$ cat src/rtl/execute_add.sv
// Execute stage of the add-only pipeline: forwarded operands, add/sub,
// and a single-entry valid/ready result register toward writeback.
module execute_add #(
  parameter int WIDTH       = 32,
  parameter int COUNT_WIDTH = 32
) (
  input  logic                   clk,
  input  logic                   rst,
  input  logic                   in_valid,
  output logic                   in_ready,
  input  logic [4:0]             in_rs,
  input  logic [4:0]             in_rt,
  input  logic [4:0]             write_dest,
  input  logic [5:0]             in_funct,
  input  logic [WIDTH-1:0]       read_reg_1,
  input  logic [WIDTH-1:0]       read_reg_2,
  input  logic                   wb_valid,
  input  logic [4:0]             wb_dest,
  input  logic [WIDTH-1:0]       wb_data,
  output logic                   out_valid,
  input  logic                   out_ready,
  output logic [WIDTH-1:0]       result,
  output logic [4:0]             result_dest,
  output logic                   result_wen,
  output logic                   overflow,
  output logic                   illegal,
  output logic [COUNT_WIDTH-1:0] instr_count
);

  localparam logic [5:0] F_ADD  = 6'h20;
  localparam logic [5:0] F_ADDU = 6'h21;
  localparam logic [5:0] F_SUB  = 6'h22;
  localparam logic [5:0] F_SUBU = 6'h23;

  logic                   r_valid;
  logic [WIDTH-1:0]       r_result;
  logic [4:0]             r_dest;
  logic                   r_wen;
  logic                   r_ovf;
  logic                   r_ill;
  logic [COUNT_WIDTH-1:0] r_count;

  logic                   w_accept;
  logic                   w_self_ok;
  logic [WIDTH-1:0]       w_a;
  logic [WIDTH-1:0]       w_b;
  logic [WIDTH-1:0]       w_sum;
  logic [WIDTH-1:0]       w_diff;
  logic [WIDTH-1:0]       w_res;
  logic                   w_ovf;
  logic                   w_ill;
  logic                   w_wen;

  assign in_ready = !r_valid || out_ready;
  assign w_accept = in_valid && in_ready;

  // Own result only counts as a source if it will actually be committed.
  assign w_self_ok = r_valid && r_wen;

  always_comb begin
    w_a = read_reg_1;
    if (w_self_ok && r_dest == in_rs && in_rs != 5'd0)
      w_a = r_result;
    else if (wb_valid && wb_dest == in_rs && wb_dest != 5'd0)
      w_a = wb_data;
  end

  always_comb begin
    w_b = read_reg_2;
    if (w_self_ok && r_dest == in_rt && in_rt != 5'd0)
      w_b = r_result;
    else if (wb_valid && wb_dest == in_rt && wb_dest != 5'd0)
      w_b = wb_data;
  end

  assign w_sum  = w_a + w_b;
  assign w_diff = w_a - w_b;

  always_comb begin
    w_res = '0;
    w_ovf = 1'b0;
    w_ill = 1'b0;
    unique case (1'b1)
      (in_funct == F_ADD): begin
        w_res = w_sum;
        w_ovf = (w_a[WIDTH-1] == w_b[WIDTH-1]) &&
                (w_sum[WIDTH-1] != w_a[WIDTH-1]);
      end
      (in_funct == F_ADDU): w_res = w_sum;
      (in_funct == F_SUB): begin
        w_res = w_diff;
        w_ovf = (w_a[WIDTH-1] != w_b[WIDTH-1]) &&
                (w_diff[WIDTH-1] != w_a[WIDTH-1]);
      end
      (in_funct == F_SUBU): w_res = w_diff;
      default: w_ill = 1'b1;
    endcase
  end

  assign w_wen = !w_ill && !w_ovf && (write_dest != 5'd0);

  always_ff @(posedge clk) begin
    if (rst) begin
      r_valid  <= 1'b0;
      r_result <= '0;
      r_dest   <= '0;
      r_wen    <= 1'b0;
      r_ovf    <= 1'b0;
      r_ill    <= 1'b0;
      r_count  <= '0;
    end else if (w_accept) begin
      r_valid  <= 1'b1;
      r_result <= w_res;
      r_dest   <= write_dest;
      r_wen    <= w_wen;
      r_ovf    <= w_ovf;
      r_ill    <= w_ill;
      r_count  <= r_count + {{(COUNT_WIDTH-1){1'b0}}, 1'b1};
    end else if (out_ready) begin
      r_valid  <= 1'b0;
    end
  end

  assign out_valid   = r_valid;
  assign result      = r_result;
  assign result_dest = r_dest;
  assign result_wen  = r_wen;
  assign overflow    = r_ovf;
  assign illegal     = r_ill;
  assign instr_count = r_count;

endmodule

$ cat config.mk
export PLATFORM = ihp-sg13g2
export DESIGN_NAME = execute_add
export DESIGN_NICKNAME = d
export VERILOG_FILES = /design/src/rtl/execute_add.sv
export SDC_FILE = /design/constraint.sdc
export NUM_CORES = 1
export LEC_CHECK = 0
export BUFFER_PORTS_ARGS = -buffer_cell sg13g2_buf_2
export CAP_MARGIN = 20
export CELL_PAD_IN_SITES_DETAIL_PLACEMENT = 0
export CELL_PAD_IN_SITES_GLOBAL_PLACEMENT = 1
export CORE_MARGIN = 17
export CORE_UTILIZATION = 46
export DETAILED_ROUTE_END_ITERATION = 8
export PLACE_DENSITY = 0.88
export SLEW_MARGIN = 20
export SYNTH_ARGS = -nofsm -noshare
export SYNTH_HDL_FRONTEND = slang
export SYNTH_SLANG_ARGS = --single-unit
$ cat constraint.sdc
create_clock -name clk -period 5.8 [get_ports clk]
set_input_delay 1.16 -clock clk [delete_from_list [all_inputs] [get_ports clk]]
set_output_delay 1.16 -clock clk [all_outputs]
set_load 0.01 [all_outputs]
==> results of run 1 <==
layer usage:
layer	wire length (microns)	vias to the layer above	track usage, %
Metal5	13	-	0
Metal2	20920	4489	28.65
Metal4	2198	2	0.4573
Metal3	19010	317	18.86
Metal1	-	5017	-
worst paths after layout:
| kind | start | to | slack, ns | cells after the start |
|---|---|---|---|---|
| worst max-delay path | in_rt[2] | result_wen | 1.16 | 23 |
| worst min-delay path | overflow | overflow | 0.30 | 2 |
| worst max register to register | result_dest[4] | result_wen | 1.84 | 22 |
| worst min register to register | overflow | overflow | 0.30 | 2 |
flip-flops by register name (all words and copies together) (netlist names):
signal / flops
result_dest: 5
instr_count: 32
result: 32
illegal: 1
out_valid: 1
overflow: 1
result_wen: 1
critical path, stage by stage:
cell	delay [ns]
sg13g2_buf_2	0.09
sg13g2_xor2_1	0.10
sg13g2_nor3_1	0.15
sg13g2_and4_1	0.30
sg13g2_buf_1	0.16
sg13g2_buf_1	0.14
sg13g2_buf_1	0.18
sg13g2_buf_1	0.17
sg13g2_buf_1	0.16
sg13g2_or3_1	0.13
sg13g2_nand2_1	0.07
sg13g2_xnor2_1	0.15
sg13g2_nor4_1	0.26
sg13g2_nand4_1	0.23
sg13g2_and4_1	0.17
sg13g2_o21ai_1	0.22
sg13g2_a221oi_1	0.18
sg13g2_nor4_1	0.22
sg13g2_nor4_2	0.11
sg13g2_nand3b_1	0.06
sg13g2_nand3_1	0.09
sg13g2_a221oi_1	0.19
sg13g2_a21o_1	0.15
layout make-up:
| cell class | instances | area (sq um) |
|---|---|---|
| Timing Repair Buffer | 282 | 2411 |
| Tie cell | 73 | 529.8 |
| Inverter | 73 | 397.4 |
| Clock inverter | 7 | 38.10 |
| Clock buffer | 17 | 749.3 |
| Fill cell | 1926 | 14120 |
| Sequential cell | 73 | 3576 |
| Multi-Input combinational cell | 1050 | 10500 |
layout by cell type (no fill, tap or decap):
cell,instances
sg13g2_buf_16,16
sg13g2_nor2b_1,17
sg13g2_nor4_2,3
sg13g2_or2_1,14
sg13g2_xor2_1,41
sg13g2_xnor2_1,53
sg13g2_buf_1,81
sg13g2_dfrbpq_1,73
sg13g2_nand2b_1,37
sg13g2_and4_1,10
sg13g2_nor4_1,20
sg13g2_or4_1,1
sg13g2_o21ai_1,90
sg13g2_buf_8,1
sg13g2_a21oi_1,114
sg13g2_a21o_1,49
sg13g2_buf_2,201
sg13g2_nor2_1,149
sg13g2_nand2_1,143
sg13g2_and3_1,24
sg13g2_nand4_1,14
sg13g2_and2_1,51
sg13g2_a22oi_1,46
sg13g2_mux2_1,16
sg13g2_a221oi_1,43
sg13g2_nand3_1,56
sg13g2_or3_1,22
sg13g2_nand3b_1,6
sg13g2_tiehi,73
sg13g2_nor3_1,31
sg13g2_inv_1,80
cells by family (layout without fill, tap and decap cells):
family                 after synthesis  count (layout)
AO/OA/AOI/OAI                      342             342
XOR/XNOR                            94              94
buffers and inverters              165             379
flip-flops                          73              73
multiplexers                        16              16
other                                1              73
AND/OR/NAND/NOR                    598             598
report_power, final:
part           internal [uW]  switching [uW]  total (uW)
Clock                    416             193         610
Combinational            145             211         356
Sequential               690            5.86         696
metrics by stage:
step	hold slack, ns	area (sq um)	worst slack (ns)	cells
finish	0.3013	18200	1.156	1575
global placement	0.2796	17410	0.9408	1551
CTS	0.3025	18200	1.172	1575
detailed placement	0.2952	17410	0.8820	1551
global route	0.3212	18200	0.8282	1575
floorplan	0.2877	15800	1.950	1361
==> metrics, run 1 <==
maximum clock frequency 215.3 MHz; Pre-antenna DRT Iters 5; maximum number of pins on one net before global-route repair 17; drt total wl 42.14 mm; number of cell rows between 40 and 50; clock sink total 73; die area ~47000 sq um; data required time of the critical path 5.98 ns; final period utilization between 80% and 90%; utilization of the core after routing 56.31%; startpoint type of the worst setup path primary input; shortest clock period the worst path allows after layout approximately 4.6 ns; pin slew with the least headroom to its limit ~0.7 ns; Crit Path Category primary input to flop; ranking of synthesized cells by area sg13g2_dfrbpq_1 (23%), sg13g2_nor2_1 (7.1%), sg13g2_nand2_1 (6.8%); post-CTS setup-driven buffer insertion count 0; count of cell types in the netlist 31; violations in the final reports max-fanout violations; clock latency on the worst-skew pair 0.30 ns; pwr/cell area 91.31 nW/um^2; P&R area growth vs syn 19.14%; global routing usage summed across all routing layers a little under an eighth; total power after layout 1662 uW; Mapped Avg Cell Area ~12 sq um; post-synthesis share of cell area spent on and, or, nand and nor gates 34.33%; share of the synthesized netlist area taken by xor and xnor gates 8.933%; TAP cells 0; final hold violation count 0; hold crit path type flop to flop; post-synthesis sequential area ratio roughly a quarter; count leader, synth sg13g2_nor2_1; sum of negative setup slack 0 ns; count of buffers from port buffering 200; leakage component of the power between 0.9 and 1 uW; synthesized-area fraction occupied by ao, oa, aoi and oai cells 23.55%; flip-flop and latch count after synthesis 73; number of max-slew violations in the final report 0; synth warn 1; Inserted Diodes 0; total number of vias approximately 10000; routed via count divided by cell count 6.238; nets@finish 1697; count of final setup violators 0; Cell Area, Synth 15280 sq um; sum of overflow across all layers after global routing 0; crit end category flop; area share of the largest cell type after synthesis between 20% and 30%; max-fanout violation count 1; fraction of synthesized area in multiplexers between 1.5 and 2%; CP Max Fanout 7; main combinational cell family by area after synthesis simple AND/OR/NAND/NOR gates; Detailed Place HPWL between 30 and 40 mm; most frequently used flop master after synthesis sg13g2_dfrbpq_1; wire length of the first global-routing pass 64.07 mm; crit path DAT slightly below 5 ns; CTS tree done; area of the core between 30000 and 40000 sq um; number of violations reported at the end of detailed-routing iteration 0 687; worst-case clock skew 0.009520 ns; number of max-capacitance violations reported 0; I/O pin count 201; setup repair after global routing missed its margin no; width of the chip 216.2 microns; effective utilization at floorplan around 47%; initial antenna violation count 0; ANT nets after route 0; outcome complete, but fails checks; number of remaining DRC errors 0; Peak VDD IR 2.258 mV; routed wire length per instance 26.75 microns; number of clock buffers inserted by TritonCTS 17; Resized cells post-CTS 0; overall die height 216.2 microns; placer's final routability congestion estimate 0.5718; biggest area consumer among synthesized cells sg13g2_dfrbpq_1; Cells after Synth 1289; hold buffers post-CTS 0; vias in the first global route 9490; synth cell count leaders sg13g2_nor2_1 (149), sg13g2_nand2_1 (143), sg13g2_a21oi_1 (114), sg13g2_o21ai_1 (90); share of final-layout standard cells stronger than drive strength 1 14.03%; deepest clock path buffer count 2; clock slew at the register clock pins of the worst setup and hold paths 0.03 ns; relative max-transition margin a little under three quarters; maximum level of the CTS H-tree 4; clock root buffer sg13g2_buf_8
(Power assumes the default switching activity.)
==> run 2: changes to the inputs <==
--- a/config.mk
+++ b/config.mk
@@ -10,9 +10,9 @@
 export CELL_PAD_IN_SITES_DETAIL_PLACEMENT = 0
 export CELL_PAD_IN_SITES_GLOBAL_PLACEMENT = 1
 export CORE_MARGIN = 17
-export CORE_UTILIZATION = 46
+export CORE_UTILIZATION = 43
 export DETAILED_ROUTE_END_ITERATION = 8
-export PLACE_DENSITY = 0.88
+export PLACE_DENSITY = 0.83
 export SLEW_MARGIN = 20
 export SYNTH_ARGS = -nofsm -noshare
 export SYNTH_HDL_FRONTEND = slang
==> constraint.sdc (replaced) <==
create_clock -name clk -period 4.8 [get_ports clk]
set_input_delay 0.96 -clock clk [delete_from_list [all_inputs] [get_ports clk]]
set_output_delay 0.96 -clock clk [all_outputs]
set_load 0.01 [all_outputs]
==> run 2 against run 1 <==
Net effect:
- critical path type unchanged
- sequential cell count is the same
- clock power up 21%
- sequential power rose by 21%
- total power up 21%
- first-iteration DRC count is 14% lower
- clock skew shrank 0.0048 ns
- the run still ends with max-fanout violations unresolved
- core utilization decreased by 3.9 points
==> metrics, run 2 (synthesized netlist as in run 1, its figures left out) <==
outcome complete, but fails checks; violations in the final reports max-fanout violations; CP Max Fanout 8; maximum clock frequency 234.4 MHz; crit end category flop; pin slew with the least headroom to its limit 0.4160 ns; worst-case clock skew 0.004756 ns; total non-filler cell area in the finished layout about 18000 sq um; crit path DAT approximately 4.5 ns; Metal4 WL approximately 1.8 mm; area of the core 34850 sq um; number of max-capacitance violations reported 0; maximum number of pins on one net before global-route repair 17; routed via count divided by cell count 6.221; setup repair after global routing missed its margin no; effective utilization at floorplan 43.83%; hold crit path type flop to flop; startpoint type of the worst setup path primary input; hold buffers post-CTS 0; TAP cells 0; final period utilization 88.88%; count of buffers from port buffering 200; clock slew at the register clock pins of the worst setup and hold paths 0.03 ns; total number of vias 9842; shortest clock period the worst path allows after layout around 4.3 ns; global routing usage summed across all routing layers between 10% and 20%; routed wire length per instance ~27 microns; leakage component of the power 1.103 uW; data required time of the critical path 4.98 ns; clock root buffer sg13g2_buf_8; Resized cells post-CTS 0; vias in the first global route 9582; clock sink total 73; nets@finish 1704; clock latency on the worst-skew pair around 0.3 ns; die area slightly below 50000 sq um; placer's final routability congestion estimate 0.5618; pwr/cell area 110.1 nW/um^2; Crit Path Category primary input to flop; relative max-transition margin 83.41%; deepest clock path buffer count 2; initial antenna violation count 0; most common cell after layout, fill and taps aside sg13g2_buf_2; cell area after placement approximately 17000 sq um; drt total wl ~43 mm; maximum level of the CTS H-tree 4; share of final-layout standard cells stronger than drive strength 1 13.91%; width of the chip ~220 microns; CTS tree done; number of max-slew violations in the final report 0; sum of negative setup slack 0 ns; crit path max-delay cell type sg13g2_a221oi_1; critical path's most frequent cell sg13g2_a221oi_1; max-fanout violation count 1; Metal3 wire len 19.37 mm; sum of overflow across all layers after global routing 0; minimum hold slack about 0.3 ns; series of cell instances along the critical path buf_2 > or2_1 > a221oi_1 > buf_1 > buf_1 > buf_1 > buf_1 > a21o_1 > nand3_1 > and2_1 > a221oi_1 > nand3b_1 > o21ai_1 > nor4_1 > a221oi_1 > a221oi_1 > o21ai_1 > a21o_1 > a221oi_1 > or2_1 > a221oi_1 > a21o_1; P&R area growth vs syn 19.46%; ANT nets after route 0; number of remaining DRC errors 0; number of violations reported at the end of detailed-routing iteration 0 just under 600; peak per-stage delay on the critical path ~0.25 ns; Detailed Place HPWL between 30 and 40 mm; post-CTS setup-driven buffer insertion count 0; I/O pin count roughly 200; Pre-antenna DRT Iters 5; most used cells in the layout excluding fill and tap cells sg13g2_buf_2 (200), sg13g2_nor2_1 (149), sg13g2_nand2_1 (143); Inserted Diodes 0; Peak VDD IR 8.968 mV; detailed-routing wirelength on Metal2 21.29 mm; number of fill cells ~2200; wire length of the first global-routing pass 63.81 mm; count of final setup violators 0; overall die height 222.5 microns; number of clock buffers inserted by TritonCTS 17; final hold violation count 0; number of cell rows 49
run 2: worst max-delay path, delay by kind of cell:
kind                   cells  cell delay [ns]
AOI/OAI and AO/OA         11             1.92
buffers and inverters      5             0.81
and+or+nand+nor            6             0.75
run 2: power breakdown:
part	total, uW	switching, uW	internal [uW]
clock network	736	232	503
registers	841	7.05	834
logic	433	257	176
run 2: routing by layer:
metal	global-route usage, %	share of wire, %	vias to the layer above
Metal3	18.72	46	291
Metal2	26.83	50	4512
Metal1	-	-	5027
Metal4	0	4.3	12
Metal5	0	0.21	-
run 2: stage by stage:
stage               total power [uW]  std cells  utilization (%)  setup WS [ns]
finish                          2010       1582            52.36         0.5339
global route                    2099       1582            52.36         0.2463
CTS                             2020       1582            52.36         0.5507
detailed placement              1272       1558            50.10         0.2496
global placement                1269       1558            50.10         0.3680
floorplan                       1150       1361                -          1.150
run 2: path summary, 6_finish.rpt:
check / startpoint / end / slack [ns] / cells past startpoint
worst max-delay path: wb_dest[2] / result_wen / 0.53 / 22
worst min-delay path: overflow / overflow / 0.29 / 2
worst max register to register: result_dest[2] / result_wen / 1.06 / 19
worst min register to register: overflow / overflow / 0.29 / 2
run 2: cell type report:
cell class	instances	area, sq um	share of cell area [%]
flip-flops and latches	73	3576	19.60
clock buffers	17	749.3	4.107
clock inverters	7	38.10	0.2088
inverters	73	397.4	2.178
tie cells	73	529.8	2.903
multi-input cells	1050	10500	57.52
repair buffers	289	2460	13.48
==> run 3: changes to the inputs <==
--- a/config.mk
+++ b/config.mk
@@ -9,7 +9,7 @@
 export CAP_MARGIN = 20
 export CELL_PAD_IN_SITES_DETAIL_PLACEMENT = 0
 export CELL_PAD_IN_SITES_GLOBAL_PLACEMENT = 1
-export CORE_MARGIN = 17
+export CORE_MARGIN = 20
 export CORE_UTILIZATION = 43
 export DETAILED_ROUTE_END_ITERATION = 8
 export PLACE_DENSITY = 0.83
==> run 3 against run 2 <==
Net effect:
- the run still ends with max-fanout violations unresolved
- sequential cell count stayed put
- non-clock buffer count is 4 lower
- largest power group unchanged
- highest routed layer unchanged
- cell count is 0.25% lower
- sequential share of layout area is essentially flat
==> metrics, run 3 (synthesized netlist as in run 1, its figures left out) <==
crit end category flop; hold-critical path depth 2; shortest clock period the worst path allows after layout roughly 4.2 ns; peak per-stage delay on the critical path 0.33 ns; pin slew with the least headroom to its limit 0.3901 ns; number of cell rows 49; number of max-slew violations in the final report 0; hold crit path type flop to flop; deepest clock path buffer count 2; Resized cells post-CTS 0; number of clock buffers inserted by TritonCTS 17; clock slew at the register clock pins of the worst setup and hold paths 0.03 ns; initial antenna violation count 0; gate family responsible for the most delay along the worst path compound AO/OA/AOI/OAI gates; clock latency on the worst-skew pair 0.30 ns; final hold violation count 0; vias in the first global route between 9000 and 10000; Worst path depth 18; CTS tree done; maximum number of pins on one net before global-route repair 17; max-fanout violation count 1; most common cell after layout, fill and taps aside sg13g2_buf_2; startpoint type of the worst setup path primary input; overall die height 228.5 microns; violations in the final reports max-fanout violations; post-CTS setup-driven buffer insertion count 0; final period utilization 87.48%; Metal3 wire len slightly above 20 mm; nets@finish 1700; count of buffers from port buffering 200; maximum level of the CTS H-tree 4; Crit Path Category primary input to flop; width of the chip 228.5 microns; outcome complete, but fails checks; relative max-transition margin approximately 84%; internal reg-to-reg setup slack 1.17 ns; detailed-routing wirelength on Metal2 ~21 mm; CP Max Fanout 8; number of violations reported at the end of detailed-routing iteration 0 497; series of cell instances along the critical path buf_2 > xnor2_1 > and4_1 > nand2_1 > a221oi_1 > nor2_1 > a221oi_1 > nand3b_1 > o21ai_1 > nor4_1 > a221oi_1 > a221oi_1 > o21ai_1 > a21o_1 > a221oi_1 > or2_1 > a221oi_1 > a21o_1; number of remaining DRC errors 0; hold buffers post-CTS 0; worst-case clock skew between 0.006 and 0.007 ns; clock sink total 73; placer's final routability congestion estimate between 0.5 and 0.6; Peak VDD IR 4.745 mV; path depth of the worst reg2reg path 18; total power after layout 2022 uW; global routing usage summed across all routing layers 10.95%; crit path DAT 4.38 ns; clock root buffer sg13g2_buf_8; wire length of the first global-routing pass 65.63 mm; total number of vias 9808; effective utilization at floorplan around 44%; routed wire length per instance 27.74 microns; P&R area growth vs syn 19.41%; die area approximately 52000 sq um; sum of negative setup slack 0 ns; drt total wl approximately 44 mm; Detailed Place HPWL ~36 mm; leakage component of the power 1.107 uW; count of final setup violators 0; critical path's most frequent cell sg13g2_a221oi_1; routed via count divided by cell count 6.215; total non-filler cell area in the finished layout 18240 sq um; setup repair after global routing missed its margin no; cell area after placement 17450 sq um; number of max-capacitance violations reported 0; share of final-layout standard cells stronger than drive strength 1 roughly 15%; area of the core 34850 sq um; most used cells in the layout excluding fill and tap cells sg13g2_buf_2 (208), sg13g2_nor2_1 (149), sg13g2_nand2_1 (143); sum of overflow across all layers after global routing 0; Metal4 WL around 2.1 mm; crit path max-delay cell type sg13g2_a221oi_1; Inserted Diodes 0; maximum clock frequency roughly 240 MHz; TAP cells 0; Pre-antenna DRT Iters 4; data required time of the critical path 4.98 ns; pwr/cell area 110.9 nW/um^2; I/O pin count 201; ANT nets after route 0; Buf+Inv Stages, Crit Path 1
## run 3: path summary, 6_finish.rpt
check,from,end
max reg2reg,result_dest[0],result_wen
max,wb_dest[0],result_wen
min,overflow,overflow
min reg2reg,overflow,overflow
## run 3: layout make-up
class	instances	area (sq um)
flip-flops and latches	73	3576
fillers	2180	16610
clock inverters	7	38.10
repair buffers	285	2453
tie cells	73	529.8
inverters	73	397.4
clock buffers	17	749.3
multi-input cells	1050	10500
## run 3: layer usage
layer,GRT usage (%),part of all wire (%),vias up
Metal5,0,0.0091,-
Metal4,0.5332,4.9,4
Metal1,-,-,5017
Metal2,25.93,49,4502
Metal3,18.20,46,285
## run 3: worst reg2reg max path: stages, from the launching register on
cell and delay, ns:
sg13g2_dfrbpq_1 0.23, sg13g2_xor2_1 0.13, sg13g2_nor3_1 0.14, sg13g2_and4_1 0.32
sg13g2_buf_1 0.23, sg13g2_or3_1 0.21, sg13g2_a22oi_1 0.13, sg13g2_a22oi_1 0.12
sg13g2_nand4_1 0.27, sg13g2_a21oi_1 0.23, sg13g2_or4_1 0.21, sg13g2_a22oi_1 0.14
sg13g2_a221oi_1 0.25, sg13g2_o21ai_1 0.16, sg13g2_a21o_1 0.16, sg13g2_a221oi_1 0.17
sg13g2_nor4_1 0.11, sg13g2_a221oi_1 0.16, sg13g2_a21o_1 0.15
## run 3: report_power, final
group          internal [uW]  switching (uW)
Combinational            176             256
Sequential               834            6.77
Clock                    503             245
Total                   1510             508
## run 3: stage by stage
stage               setup WS (ns)  util [%]  hold WS, ns  std cells
floorplan                   1.150         -       0.2877       1361
global placement           0.4384     50.08       0.2954       1554
detailed placement         0.3792     50.08       0.2963       1554
CTS                        0.6957     52.34       0.3047       1578
global route               0.3477     52.34       0.3203       1578
finish                     0.6008     52.34       0.3039       1578
